**src/rtl/spawn_position_ctrl_if.sv**
```systemverilog
// Spawn offer channel between the spawn controller (master) and the object manager (slave).
interface spawn_position_ctrl_if #(
  parameter int X_BITS = 11,
  parameter int Y_BITS = 11
);
  logic              spawn_valid;
  logic              spawn_ack;
  logic [X_BITS-1:0] spawn_x;
  logic [Y_BITS-1:0] spawn_y;
  logic              spawn_fail;
  logic [2:0]        tries_used;

  modport master (
    output spawn_valid, spawn_x, spawn_y, spawn_fail, tries_used,
    input  spawn_ack
  );

  modport slave (
    input  spawn_valid, spawn_x, spawn_y, spawn_fail, tries_used,
    output spawn_ack
  );
endinterface

```
**src/rtl/spawn_position_ctrl.sv**
```systemverilog
// Frame-paced spawn position picker: strobes the X/Y random generators, rejects candidates
// outside the playfield or near the player, and offers the first good one over valid/ack.
module spawn_position_ctrl #(
  parameter int X_BITS       = 11,
  parameter int Y_BITS       = 11,
  parameter int X_MIN        = 0,
  parameter int X_MAX        = 607,
  parameter int Y_MIN        = 0,
  parameter int Y_MAX        = 447,
  parameter int SAFE_RADIUS  = 64,
  parameter int SPAWN_PERIOD = 60,
  parameter int MAX_TRIES    = 4
) (
  input  logic              clk,
  input  logic              resetN,
  input  logic              startOfFrame,
  input  logic              enable,
  input  logic [X_BITS-1:0] rand_x,
  input  logic [Y_BITS-1:0] rand_y,
  input  logic [X_BITS-1:0] player_x,
  input  logic [Y_BITS-1:0] player_y,
  output logic              rise,
  spawn_position_ctrl_if.master spawn
);

  localparam int FW = (SPAWN_PERIOD > 1) ? $clog2(SPAWN_PERIOD) : 1;

  typedef enum logic [2:0] {IDLE, WAIT, REQ, SETTLE, CHECK, OFFER} state_t;

  state_t            state, state_next;
  logic [FW-1:0]     frame_cnt, frame_next;
  logic [2:0]        try_cnt, try_next, tries_inc;
  logic [2:0]        tries_q, tries_used_next;
  logic              valid_q, valid_next;
  logic              fail_q, fail_next;
  logic              rise_next;
  logic [X_BITS-1:0] x_q, x_next;
  logic [Y_BITS-1:0] y_q, y_next;

  logic [X_BITS:0]   dx;
  logic [Y_BITS:0]   dy;
  logic              in_range, in_safe, accept;

  // Distances are taken one bit wider so the subtraction can never wrap.
  always_comb begin
    dx = (rand_x >= player_x) ? ({1'b0, rand_x} - {1'b0, player_x})
                              : ({1'b0, player_x} - {1'b0, rand_x});
    dy = (rand_y >= player_y) ? ({1'b0, rand_y} - {1'b0, player_y})
                              : ({1'b0, player_y} - {1'b0, rand_y});
    in_range = (int'(rand_x) >= X_MIN) && (int'(rand_x) <= X_MAX) &&
               (int'(rand_y) >= Y_MIN) && (int'(rand_y) <= Y_MAX);
    in_safe  = (int'(dx) < SAFE_RADIUS) && (int'(dy) < SAFE_RADIUS);
    accept   = in_range && !in_safe;
  end

  always_comb begin
    state_next      = state;
    frame_next      = frame_cnt;
    try_next        = try_cnt;
    tries_inc       = try_cnt + 3'd1;
    valid_next      = valid_q;
    x_next          = x_q;
    y_next          = y_q;
    fail_next       = 1'b0;
    tries_used_next = tries_q;
    rise_next       = 1'b0;

    case (state)
      IDLE: begin
        if (enable) begin
          state_next = WAIT;
          frame_next = '0;
        end
      end
      WAIT: begin
        if (!enable) begin
          state_next = IDLE;
        end else if (startOfFrame) begin
          if (frame_cnt == FW'(SPAWN_PERIOD - 1)) begin
            frame_next = '0;
            try_next   = '0;
            state_next = REQ;
          end else begin
            frame_next = frame_cnt + 1'b1;
          end
        end
      end
      REQ:    state_next = enable ? SETTLE : IDLE;
      SETTLE: state_next = enable ? CHECK : IDLE;
      CHECK: begin
        if (!enable) begin
          state_next = IDLE;
        end else begin
          try_next = tries_inc;
          if (accept) begin
            x_next          = rand_x;
            y_next          = rand_y;
            valid_next      = 1'b1;
            tries_used_next = tries_inc;
            state_next      = OFFER;
          end else if (tries_inc == 3'(MAX_TRIES)) begin
            fail_next       = 1'b1;
            tries_used_next = 3'(MAX_TRIES);
            state_next      = WAIT;
          end else begin
            state_next = REQ;
          end
        end
      end
      // Enable is deliberately not checked here; the offer must complete first.
      OFFER: begin
        if (spawn.spawn_ack) begin
          valid_next = 1'b0;
          state_next = WAIT;
        end
      end
      default: state_next = IDLE;
    endcase

    rise_next = (state_next == REQ);
  end

  always_ff @(posedge clk or negedge resetN) begin
    if (!resetN) begin
      state     <= IDLE;
      frame_cnt <= '0;
      try_cnt   <= '0;
      rise      <= 1'b0;
      valid_q   <= 1'b0;
      x_q       <= '0;
      y_q       <= '0;
      fail_q    <= 1'b0;
      tries_q   <= '0;
    end else begin
      state     <= state_next;
      frame_cnt <= frame_next;
      try_cnt   <= try_next;
      rise      <= rise_next;
      valid_q   <= valid_next;
      x_q       <= x_next;
      y_q       <= y_next;
      fail_q    <= fail_next;
      tries_q   <= tries_used_next;
    end
  end

  assign spawn.spawn_valid = valid_q;
  assign spawn.spawn_x     = x_q;
  assign spawn.spawn_y     = y_q;
  assign spawn.spawn_fail  = fail_q;
  assign spawn.tries_used  = tries_q;

endmodule

```
**src/flat_wrapper.sv**
```systemverilog
// flat-port wrapper written by rule: the top's interface ports become plain ports
module spawn_position_ctrl_flat 
#(
  parameter int X_BITS       = 11,
  parameter int Y_BITS       = 11,
  parameter int X_MIN        = 0,
  parameter int X_MAX        = 607,
  parameter int Y_MIN        = 0,
  parameter int Y_MAX        = 447,
  parameter int SAFE_RADIUS  = 64,
  parameter int SPAWN_PERIOD = 60,
  parameter int MAX_TRIES    = 4
)
  (clk, resetN, startOfFrame, enable, rand_x, rand_y, player_x, player_y, rise, spawn_spawn_valid, spawn_spawn_x, spawn_spawn_y, spawn_spawn_fail, spawn_tries_used, spawn_spawn_ack);
  spawn_position_ctrl_if #(.X_BITS(X_BITS), .Y_BITS(Y_BITS)) spawn_i ();
  input  logic clk;
  input  logic resetN;
  input  logic startOfFrame;
  input  logic enable;
  input  logic [X_BITS-1:0] rand_x;
  input  logic [Y_BITS-1:0] rand_y;
  input  logic [X_BITS-1:0] player_x;
  input  logic [Y_BITS-1:0] player_y;
  output logic rise;
  output wire logic [$bits(spawn_i.spawn_valid)-1:0] spawn_spawn_valid;
  output wire logic [$bits(spawn_i.spawn_x)-1:0] spawn_spawn_x;
  output wire logic [$bits(spawn_i.spawn_y)-1:0] spawn_spawn_y;
  output wire logic [$bits(spawn_i.spawn_fail)-1:0] spawn_spawn_fail;
  output wire logic [$bits(spawn_i.tries_used)-1:0] spawn_tries_used;
  input wire logic [$bits(spawn_i.spawn_ack)-1:0] spawn_spawn_ack;
  assign spawn_spawn_valid = spawn_i.spawn_valid;
  assign spawn_spawn_x = spawn_i.spawn_x;
  assign spawn_spawn_y = spawn_i.spawn_y;
  assign spawn_spawn_fail = spawn_i.spawn_fail;
  assign spawn_tries_used = spawn_i.tries_used;
  assign spawn_i.spawn_ack = spawn_spawn_ack;
  spawn_position_ctrl #(.X_BITS(X_BITS), .Y_BITS(Y_BITS), .X_MIN(X_MIN), .X_MAX(X_MAX), .Y_MIN(Y_MIN), .Y_MAX(Y_MAX), .SAFE_RADIUS(SAFE_RADIUS), .SPAWN_PERIOD(SPAWN_PERIOD), .MAX_TRIES(MAX_TRIES)) u_core (.clk(clk), .resetN(resetN), .startOfFrame(startOfFrame), .enable(enable), .rand_x(rand_x), .rand_y(rand_y), .player_x(player_x), .player_y(player_y), .rise(rise), .spawn(spawn_i));
endmodule
```
**config.mk**
```make
export PLATFORM = ihp-sg13g2
export DESIGN_NAME = spawn_position_ctrl_flat
export DESIGN_NICKNAME = d
export VERILOG_FILES = /design/src/rtl/spawn_position_ctrl_if.sv /design/src/rtl/spawn_position_ctrl.sv /design/src/flat_wrapper.sv
export SDC_FILE = /design/constraint.sdc
export NUM_CORES = 1
export LEC_CHECK = 0
export BUFFER_PORTS_ARGS = -buffer_cell sg13g2_buf_2
export CORE_MARGIN = 25
export CORE_UTILIZATION = 40
export CTS_CLUSTER_DIAMETER = 60
export DETAILED_ROUTE_END_ITERATION = 6
export PLACE_DENSITY_LB_ADDON = 0.15
export REMOVE_ABC_BUFFERS = 1
export SYNTH_ARGS = -nofsm -noshare
export SYNTH_HDL_FRONTEND = slang
export SYNTH_SLANG_ARGS = --single-unit
```
**constraint.sdc**
```tcl
create_clock -name clk -period 5.35 [get_ports clk]
set_input_delay 0.535 -clock clk [delete_from_list [all_inputs] [get_ports clk]]
set_output_delay 0.535 -clock clk [all_outputs]
set_load 0.01 [all_outputs]
```
==> results.py, run 1 <==
metrics = {
    "outcome": {
        "result_of_the_run": "finished clean",
    },
    "clock_network": {
        "cts_tree": "built",
        "cts_buffers": 9,
        "post_cts_hold_buffers": 0,
        "cts_max_level": 3,
        "cts.sink_count": 40,
        "clockBufferDepth": 2,
        "post_cts.repair.setup_buffers": 0,
        "cts.clk_slew.worst_paths_ns": 0.04,
        "worst_skew_pair.late_latency_ns": 0.22,
        "cts.root.buffer_cell": "sg13g2_buf_4",
        "cts.repair.resized": 0,
    },
    "setup_path": {
        "crit_path_frequent_cell": "sg13g2_a221oi_1",
        "critPathMaxFanout": 8,
        "reg_to_reg_endpoint": "u_core.spawn.spawn_x[2]",
        "critical_path_class": "primary input to register",
        "rr_startpoint": "u_core.state[1]",
        "timing.critical_path.max_delay_family": "compound AO/OA/AOI/OAI gates",
        "cpMaxStageDelayCell": "sg13g2_nand4_1",
        "critPathMaxStageDelay_ns": 0.38,
        "cp_data_required_time_ns": 5.46,
        "startpoint_type": "primary input",
        "rrSetupSlack_ns": 3.75,
        "worst_setup_path_end_kind": "register",
        "ordered_list_of_cells_on_the_worst_path": "buf_2 -> inv_1 -> o21ai_1 -> a221oi_1 -> o21ai_1 -> a221oi_1 -> xnor2_1 -> a221oi_1 -> and3_1 -> nand4_1 -> nand2_2 -> buf_1 -> buf_1 -> mux2_1",
        "critical_path.n_buffers_inverters": 4,
        "worst_ep_arrival_time_ns": 3.02,
        "reg2regPathDepth": 7,
    },
    "routing": {
        "wirelength_um": 13300,
        "remaining_drc_errors": 0,
        "metal4_length_um": 85,
        "antenna_nets_post_route": 0,
        "vias": 3260,
        "first_pass_iteration_count_of_the_detailed_router": 4,
        "route.top_layer_used": "Metal4",
        "wl_metal3_um": 5870,
        "routed_length_on_metal2_um": 7330,
        "detail_route.wl_per_cell_um": 25.1,
        "initialDrtViolationCount": 167,
        "routed_via_density": 6.16,
    },
    "die": {
        "floorplan.initialDensity_pct": 41.8,
        "width_of_the_die_um": 176,
        "dieArea_um2": 30900,
        "die_height_um": 176,
        "core_area_um2": 15200,
        "nWellTaps": 0,
        "placementRows": 32,
        "pin_count": 77,
    },
    "yosys": {
        "synth_ff_type": "sg13g2_dfrbpq_1",
        "synth.lib_cells_used.distinct": 37,
        "syn_avg_cell_area_um2": 13.8,
        "synth-seq-area-share_pct": 30.9,
        "synth.top_cell.area_share_pct": 30.9,
        "syn_inst": 459,
        "synth_largest_area_cell": "sg13g2_dfrbpq_1",
        "synth_area_um2": 6330,
        "synth_seq_cells": 40,
        "yosysWarnings": 1,
        "post_synth_main_area_contributors": "sg13g2_dfrbpq_1, sg13g2_mux2_1, sg13g2_o21ai_1",
    },
    "pwr": {
        "vdd.ir_drop.worst_v": 0.00116,
        "power_per_cell_area_nw_per_um2": 99.6,
        "p_leak_uw": 0.545,
    },
    "sta": {
        "final_hold_viol_count": 0,
        "tightestPinTransition_ns": 0.425,
        "totalNegativeSetupSlack_ns": 0,
        "number_of_max_fanout_violations_in_the_final_report": 0,
        "rsz_0062_raised_after_global_routing": "false",
        "report.final.setup_viol": 0,
        "layout_min_cycle_time_ns": 2.91,
        "final-max-slew-violation-count": 0,
        "fmaxAchievable_mhz": 343,
        "final_min_period_over_clock_period_pct": 54.5,
        "finClkSkew_ns": 0.00491,
        "hold-worst-slack_ns": 0.273,
        "normalized_max_slew_margin_pct": 83.1,
    },
    "finish": {
        "num-fill-cells": 963,
        "final_cell_count_no_fill": 529,
        "fin_nets": 580,
        "layout-area-overhead-vs-synth_pct": 8.08,
        "antenna_cells_inserted": 0,
        "multi_input_comb_area_um2": 3820,
        "final-seq-area_um2": 1960,
        "final_layout_size_suffix_gt1_share_pct": 17.8,
    },
    "place": {
        "place.detailed.hpwl_um": 11300,
        "dpl.cell_count": 520,
        "globalplace.congestion": 0.499,
        "buffer_ports.inserted": 76,
    },
    "worst_hold_path": {
        "hold_class": "register to register",
        "worstHoldPathCells": 1,
        "hold-path-endpoint": "u_core.spawn.spawn_y[10]",
        "worst_min_path_start": "u_core.spawn.spawn_y[10]",
    },
    "global_routing": {
        "grt_overflow_total": 0,
        "number_of_global_route_vias_before_repair": 3358,
        "grt_first_pass_wirelength_um": 20900,
        "grt_usage_pct": 5.78,
        "number_of_antenna_violations_at_the_first_check_in_global_routing": 0,
        "grt_max_degree": 9,
    },
    "job": {
        "max-cap-violations": 0,
    },
}
worst register-to-register path, delay by kind of cell (launching register included):
family | cells | stage delay, ns
AND/OR/NAND/NOR | 4 | 0.72
flip-flops | 1 | 0.22
buffers and inverters | 2 | 0.37
multiplexers | 1 | 0.17
cells by family (layout without fill, tap and decap cells):
family,after synthesis,in the layout,share of synthesized area (%)
muxes,22,22,6.30
buffers and inverters,56,126,8.74
AOI/OAI and AO/OA,104,104,17.5
DFF,40,40,30.9
xor gates and xnor gates,22,22,5.04
and+or+nand+nor,215,215,31.5
state kept, by name (all words and copies together), names as in the netlist:
signal and cells:
u_core.spawn.spawn_x 11, u_core.spawn.spawn_y 11, u_core.frame_cnt 6, u_core.spawn.tries_used 3
u_core.state 3, u_core.try_cnt 3, u_core.rise 1, u_core.spawn.spawn_fail 1
u_core.spawn.spawn_valid 1
cells in the final DEF, fill, tap and decap left out, types with 8 or more instances in the layout:
cell type and n:
sg13g2_xnor2_1 13, sg13g2_nand4_1 9, sg13g2_nor3_1 12, sg13g2_a21oi_1 28
sg13g2_a21o_1 12, sg13g2_mux2_1 22, sg13g2_nor2_1 32, sg13g2_nor2b_1 22
sg13g2_inv_1 29, sg13g2_and3_1 8, sg13g2_dfrbpq_1 40, sg13g2_and2_1 14
sg13g2_buf_4 9, sg13g2_o21ai_1 38, sg13g2_nand2_1 32, sg13g2_buf_1 12
sg13g2_nand2b_1 24, sg13g2_buf_2 76, sg13g2_or2_1 15, sg13g2_nand3_1 17
sg13g2_xor2_1 9, sg13g2_a221oi_1 19
cells in the mapped netlist, drive strengths merged, types with 6 or more instances:
| master | n |
|---|---|
| xnor2 | 13 |
| and3 | 10 |
| nor3 | 13 |
| inv | 29 |
| mux2 | 22 |
| and2 | 15 |
| nand3 | 17 |
| o21ai | 38 |
| nor2b | 22 |
| buf | 27 |
| a22oi | 6 |
| xor2 | 9 |
| nand4 | 9 |
| a221oi | 19 |
| a21oi | 29 |
| dfrbpq | 40 |
| or2 | 17 |
| nor2 | 32 |
| a21o | 12 |
| nand3b | 6 |
| nand2b | 24 |
| nand2 | 33 |
| nor4 | 7 |
where the power goes:
group | internal (µW) | switching (µW)
clock | 61.5 | 61.5
combinational | 61.7 | 79.8
sequential | 412 | 4.81
total | 535 | 146
worst max path at each step:
stage	startpoint	endpoint	slack (ns)	cells past startpoint
final	rand_y[1]	u_core.spawn.spawn_x[2]	2.44	14
after global routing	rand_x[6]	u_core.spawn.spawn_x[5]	2.17	15
after CTS	rand_x[6]	u_core.spawn.spawn_x[2]	2.42	15
after detailed placement	rand_x[6]	u_core.spawn.spawn_x[4]	2.19	15
after global placement	rand_x[8]	u_core.spawn.spawn_x[6]	2.28	15
after floorplan	rand_y[1]	u_core.spawn.spawn_x[0]	2.84	11
through the flow:
step                area (µm²)  setup WS, ns  util, %  total power [µW]
CTS                       6840          2.42     45.2               685
global placement          6710          2.28     44.3               561
finish                    6840          2.44     45.2               682
detailed placement        6710          2.19     44.3               562
floorplan                 5940          2.84        -               514
global route              6840          2.17     45.2               715
cell type report:
cell class / instances / share of cell area, %
Clock buffer: 9 / 1.91
Timing Repair Buffer: 88 / 11.3
Inverter: 29 / 2.31
Multi-Input combinational cell: 363 / 55.8
Sequential cell: 40 / 28.6
routing by layer:
layer   track usage [%]  vias up
Metal3             9.23       29
Metal5                0        -
Metal2             14.4     1458
Metal4                0        0
Metal1                -     1773
(Power assumes the default switching activity.)
==> run 2: changes to the inputs <==
clock period = 2.8 ns   (was 5.35 ns; I/O delays follow)
==> run 2 against run 1 <==
Register-to-register slack got worse by 2.5 ns. Utilization barely moved. Power grew 92%. Cell count rose by 0.19%. Sequential share of layout area about the same. Non-clock buffer count grew 1. Worst setup slack got worse by 1.9 ns. Combinational power up 92%. Sequential power increased by 91%. Clock power grew 93%. Wire length is 1.6% higher. Highest routed layer unchanged.
==> results.py, run 2 (same netlist as run 1, synthesis figures left out) <==
metrics = {
    "sta": {
        "finClkSkew_ns": 0.00559,
        "layout_min_cycle_time_ns": 2.29,
        "final_hold_viol_count": 0,
        "fmaxAchievable_mhz": 436,
        "final_critical_path_setup_slack_ns": 0.506,
        "final-max-slew-violation-count": 0,
        "hold-worst-slack_ns": 0.258,
        "tightestPinTransition_ns": 0.341,
        "final_min_period_over_clock_period_pct": 81.9,
        "report.final.setup_viol": 0,
        "totalNegativeSetupSlack_ns": 0,
        "rsz_0062_raised_after_global_routing": "false",
        "normalized_max_slew_margin_pct": 86.4,
        "number_of_max_fanout_violations_in_the_final_report": 0,
    },
    "setup_path": {
        "critical_path.n_buffers_inverters": 2,
        "critPathMaxStageDelay_ns": 0.29,
        "worst_setup_path_end_kind": "register",
        "startpoint_type": "primary input",
        "cp_data_required_time_ns": 2.90,
        "timing.critical_path.max_delay_family": "simple AND/OR/NAND/NOR gates",
        "ordered_list_of_cells_on_the_worst_path": "buf_2 -> xnor2_1 -> and2_2 -> and2_1 -> a221oi_1 -> a21oi_1 -> a221oi_1 -> o21ai_1 -> nor4_2 -> nand4_1 -> nand2_2 -> buf_1 -> mux2_1",
        "cpMaxStageDelayCell": "sg13g2_a221oi_1",
        "critPathMaxFanout": 8,
        "critical_path_class": "primary input to register",
        "crit_path_frequent_cell": "sg13g2_a221oi_1",
        "worst_ep_arrival_time_ns": 2.40,
    },
    "finish": {
        "layout_common_cells": "sg13g2_buf_2, sg13g2_dfrbpq_1, sg13g2_o21ai_1",
        "final_cell_count_no_fill": 530,
        "final_common_cell": "sg13g2_buf_2",
        "antenna_cells_inserted": 0,
        "final-seq-area_um2": 1960,
        "layout-area-overhead-vs-synth_pct": 8.19,
        "num-fill-cells": 965,
        "fin_nets": 581,
        "final_layout_size_suffix_gt1_share_pct": 17.7,
        "post-route-cell-area_um2": 6850,
        "multi_input_comb_area_um2": 3820,
    },
    "die": {
        "width_of_the_die_um": 176,
        "die_height_um": 176,
        "core_area_um2": 15200,
        "nWellTaps": 0,
        "floorplan.initialDensity_pct": 41.8,
        "placementRows": 32,
        "pin_count": 77,
        "dieArea_um2": 30900,
    },
    "clock_network": {
        "cts.repair.resized": 0,
        "clockBufferDepth": 2,
        "post_cts_hold_buffers": 0,
        "worst_skew_pair.late_latency_ns": 0.22,
        "post_cts.repair.setup_buffers": 0,
        "cts_buffers": 9,
        "cts_tree": "built",
        "cts.root.buffer_cell": "sg13g2_buf_4",
        "cts.clk_slew.worst_paths_ns": 0.04,
        "cts.sink_count": 40,
        "cts_max_level": 3,
    },
    "pwr": {
        "p_leak_uw": 0.542,
        "vdd.ir_drop.worst_v": 0.00242,
        "power_per_cell_area_nw_per_um2": 191,
    },
    "routing": {
        "remaining_drc_errors": 0,
        "detail_route.wl_per_cell_um": 25.5,
        "antenna_nets_post_route": 0,
        "vias": 3273,
        "wl_metal3_um": 5770,
        "routed_via_density": 6.18,
        "routed_length_on_metal2_um": 7650,
        "wirelength_um": 13500,
        "initialDrtViolationCount": 178,
        "metal4_length_um": 83,
        "first_pass_iteration_count_of_the_detailed_router": 4,
    },
    "global_routing": {
        "grt_first_pass_wirelength_um": 21200,
        "number_of_antenna_violations_at_the_first_check_in_global_routing": 0,
        "grt_usage_pct": 5.85,
        "grt_overflow_total": 0,
        "grt_max_degree": 9,
        "number_of_global_route_vias_before_repair": 3462,
    },
    "place": {
        "place_worst_setup_slack_ns": 0.267,
        "buffer_ports.inserted": 76,
        "globalplace.congestion": 0.499,
        "dpl.cell_count": 521,
        "placedInstanceArea_um2": 6720,
        "place.detailed.hpwl_um": 11500,
    },
    "job": {
        "max-cap-violations": 0,
    },
    "outcome": {
        "result_of_the_run": "finished clean",
    },
    "worst_hold_path": {
        "hold_class": "primary input to register",
    },
}
[run 2: where the power goes]
part / switching (µW) / internal [µW]
Combinational: 155 / 118
Clock: 119 / 118
Sequential: 9.45 / 787
Total: 284 / 1020
[run 2: final timing paths]
path / startpoint / endpoint / slack (ns) / cells after the start
max in group asynchronous: resetN / u_core.spawn.spawn_y[8] / 1.96 / 3
min in group asynchronous: resetN / u_core.spawn.spawn_x[6] / 0.30 / 1
setup / recovery: rand_x[7] / u_core.spawn.spawn_y[6] / 0.51 / 13
hold / removal: rand_x[1] / u_core.spawn.spawn_x[1] / 0.26 / 2
setup reg to reg: u_core.state[2] / u_core.spawn.spawn_y[6] / 1.29 / 6
hold reg to reg: u_core.spawn.spawn_y[9] / u_core.spawn.spawn_y[9] / 0.28 / 1
[run 2: layer usage]
layer	GRT usage [%]	vias up	share of wire (%)
Metal3	9.32	31	43
Metal4	0	0	0.61
Metal2	14.6	1463	57
Metal5	0	-	0
Metal1	-	1779	-
[run 2: area by class of cell]
cell class	count	area share [%]
clock buffer	9	1.91
inverter	29	2.30
multi-input combinational	363	55.7
sequential	40	28.6
timing repair buffer	89	11.4
[run 2: stage by stage]
step	util (%)	total power [µW]
2_1_floorplan	-	983
3_3_place_gp	44.3	1070
3_5_place_dp	44.3	1080
4_1_cts	45.2	1310
5_1_grt	45.2	1370
6_report	45.2	1310
==> run 3: changes to the inputs <==
ABC_AREA = 1   (was not set)
clock period = 2 ns   (was 2.8 ns; I/O delays follow)
==> run 3 against run 2 <==
Cell count is 11% higher. Via count fell by 5.3%. Wire length down 8.7%. Worst setup slack got worse by 0.27 ns. Power increased by 44%. Utilization is 2.9 points higher. Design area barely moved. Die area fell by 4.3%. Critical path type unchanged.
==> results.py, run 3 <==
metrics = {
    "clock_network": {
        "post_cts.repair.setup_buffers": 0,
        "cts.root.buffer_cell": "sg13g2_buf_4",
        "cts.clk_slew.worst_paths_ns": 0.04,
        "worst_skew_pair.late_latency_ns": 0.23,
        "cts.sink_count": 40,
        "post_cts_hold_buffers": 0,
        "cts_tree": "built",
        "cts_buffers": 9,
        "cts.repair.resized": 0,
        "clockBufferDepth": 2,
        "cts_max_level": 3,
    },
    "setup_path": {
        "startpoint_type": "primary input",
        "critical_path_class": "primary input to register",
        "critical_path.startpoint": "rand_x[5]",
        "rr_startpoint": "u_core.state[1]",
        "critPathMaxFanout": 8,
        "cpMaxStageDelayCell": "sg13g2_nand3_1",
        "cp_data_required_time_ns": 2.09,
        "crit_path_frequent_cell": "sg13g2_nand2_1",
        "worst_ep_arrival_time_ns": 1.86,
        "worst_setup_path_end_kind": "register",
        "critPathMaxStageDelay_ns": 0.13,
        "ordered_list_of_cells_on_the_worst_path": "buf_2 -> inv_4 -> nor2_2 -> inv_1 -> nand2_1 -> nor2_1 -> and2_1 -> o21ai_1 -> nand2_1 -> a21oi_1 -> nand3_1 -> nand2_1 -> nand2_1 -> nand2_1 -> nand2_1 -> nor2_2 -> nand2_2 -> nor2_2 -> nand2_2 -> nand3_1 -> buf_8 -> buf_1 -> nand2_2 -> o21ai_1",
        "rrSetupSlack_ns": 0.65,
    },
    "sta": {
        "final_min_period_over_clock_period_pct": 88.1,
        "rsz_0062_raised_after_global_routing": "false",
        "final_hold_viol_count": 0,
        "number_of_max_fanout_violations_in_the_final_report": 0,
        "normalized_max_slew_margin_pct": 90.8,
        "final_critical_path_setup_slack_ns": 0.238,
        "final-max-slew-violation-count": 0,
        "tightestPinTransition_ns": 0.232,
        "layout_min_cycle_time_ns": 1.76,
        "finClkSkew_ns": 0.00502,
        "fmaxAchievable_mhz": 567,
        "report.final.setup_viol": 0,
        "totalNegativeSetupSlack_ns": 0,
    },
    "finish": {
        "fin_nets": 641,
        "layout-area-overhead-vs-synth_pct": 15.1,
        "fin_util_pct": 48.1,
        "final_common_cell": "sg13g2_nand2_1",
        "final_layout_size_suffix_gt1_share_pct": 34.9,
        "layout_common_cells": "sg13g2_nand2_1, sg13g2_buf_2, sg13g2_nand2_2",
        "num-fill-cells": 927,
        "antenna_cells_inserted": 0,
        "final_cell_count_no_fill": 590,
    },
    "yosys": {
        "syn_inst": 491,
        "yosysWarnings": 1,
        "synth-seq-area-share_pct": 32.9,
        "post_synth_main_area_contributors": "sg13g2_dfrbpq_1, sg13g2_nand2_2, sg13g2_nand2_1",
        "most_instantiated_cells_after_synthesis": "sg13g2_nand2_1, sg13g2_nand2_2, sg13g2_inv_1",
        "synth.lib_cells_used.distinct": 31,
        "syn_avg_cell_area_um2": 12.1,
        "synth_largest_area_cell": "sg13g2_dfrbpq_1",
        "synth_seq_cells": 40,
        "synth_area_um2": 5950,
        "yosysMostFrequentCell": "sg13g2_nand2_1",
        "synth.top_cell.area_share_pct": 32.9,
        "synth_ff_type": "sg13g2_dfrbpq_1",
    },
    "global_routing": {
        "grt_overflow_total": 0,
        "grt_max_degree": 9,
        "grt_first_pass_wirelength_um": 19700,
        "number_of_global_route_vias_before_repair": 3307,
        "grt_usage_pct": 5.78,
        "number_of_antenna_violations_at_the_first_check_in_global_routing": 0,
    },
    "worst_hold_path": {
        "hold_class": "primary input to register",
        "worst_min_path_start": "rand_x[0]",
    },
    "die": {
        "die_height_um": 172,
        "core_area_um2": 14200,
        "placementRows": 31,
        "pin_count": 77,
        "width_of_the_die_um": 172,
        "dieArea_um2": 29600,
        "nWellTaps": 0,
        "floorplan.initialDensity_pct": 41.8,
    },
    "routing": {
        "vias": 3100,
        "initialDrtViolationCount": 107,
        "detail_route.wl_per_cell_um": 20.9,
        "antenna_nets_post_route": 0,
        "wirelength_um": 12300,
        "first_pass_iteration_count_of_the_detailed_router": 4,
        "remaining_drc_errors": 0,
        "routed_via_density": 5.25,
    },
    "pwr": {
        "p_leak_uw": 0.484,
        "vdd.ir_drop.worst_v": 0.00414,
        "power_per_cell_area_nw_per_um2": 275,
        "total_power_uw": 1880,
    },
    "place": {
        "buffer_ports.inserted": 76,
        "place.detailed.hpwl_um": 10700,
        "dpl.cell_count": 581,
        "globalplace.congestion": 0.480,
        "place_worst_setup_slack_ns": 0.0151,
    },
    "outcome": {
        "result_of_the_run": "finished clean",
    },
    "job": {
        "max-cap-violations": 0,
    },
}
-- run 3: cell types whose count changed in the layout (fill, tap and decap cells not counted), moves of 12 or more --
| cell | delta |
|---|---|
| sg13g2_inv_1 | +19 |
| sg13g2_nand3_1 | +22 |
| sg13g2_nand2_2 | +64 |
| sg13g2_mux2_1 | -22 |
| sg13g2_nand2b_1 | -12 |
| sg13g2_a221oi_1 | -18 |
| sg13g2_nor2_1 | +14 |
| sg13g2_inv_2 | +21 |
| sg13g2_or2_1 | -13 |
| sg13g2_nand2_1 | +58 |
| sg13g2_nor2_2 | +18 |
-- run 3: final timing paths --
path                                           end  cells after the start
hold reg to reg            u_core.spawn.spawn_y[9]                      1
setup reg to reg           u_core.spawn.spawn_x[7]                      8
setup / recovery           u_core.spawn.spawn_x[7]                     24
hold / removal             u_core.spawn.spawn_x[0]                      3
max in group asynchronous  u_core.spawn.spawn_y[3]                      3
min in group asynchronous        u_core.try_cnt[1]                      1
-- run 3: area by class of cell --
cell class,instances,area (µm²),area share (%)
clock buffer,9,131,1.91
inverter,72,446,6.52
multi-input combinational,373,3370,49.3
sequential,40,1960,28.6
timing repair buffer,96,936,13.7
-- run 3: cell families (layout without fill, tap and decap cells) --
family,Yosys count,count (layout),share of synthesized area [%]
compound gates,61,61,9.48
xor+xnor,3,3,0.732
buf+inv,78,177,10.4
flops,40,40,32.9
simple gates,309,309,46.5
-- run 3: worst max-delay path: cells and delay by family --
kind                   cells  cell delay, ns
and+or+nand+nor           16            1.06
buffers and inverters      5            0.40
AOI/OAI and AO/OA          3            0.18
-- run 3: per-stage QoR --
stage          hold slack (ns)  instance area, µm²
4_1_cts                  0.149                6850
6_report                 0.158                6850
3_5_place_dp             0.269                6720
3_3_place_gp             0.265                6720
2_1_floorplan            0.281                5780
5_1_grt                  0.144                6850
-- run 3: report_power, final --
part / internal [µW] / switching [µW] / total [µW]
registers: 1140 / 16.4 / 1160
clock network: 165 / 174 / 339
logic: 153 / 231 / 384
-- run 3: layer usage --
layer   GRT usage, %  wire [µm]  vias to the layer above  share of wire (%)
Metal5             0          0                        -                  0
Metal4             0         66                        0               0.54
Metal3          9.12       5170                       14                 42
Metal2          14.6       7080                     1315                 58
Metal1             -          -                     1771                  -
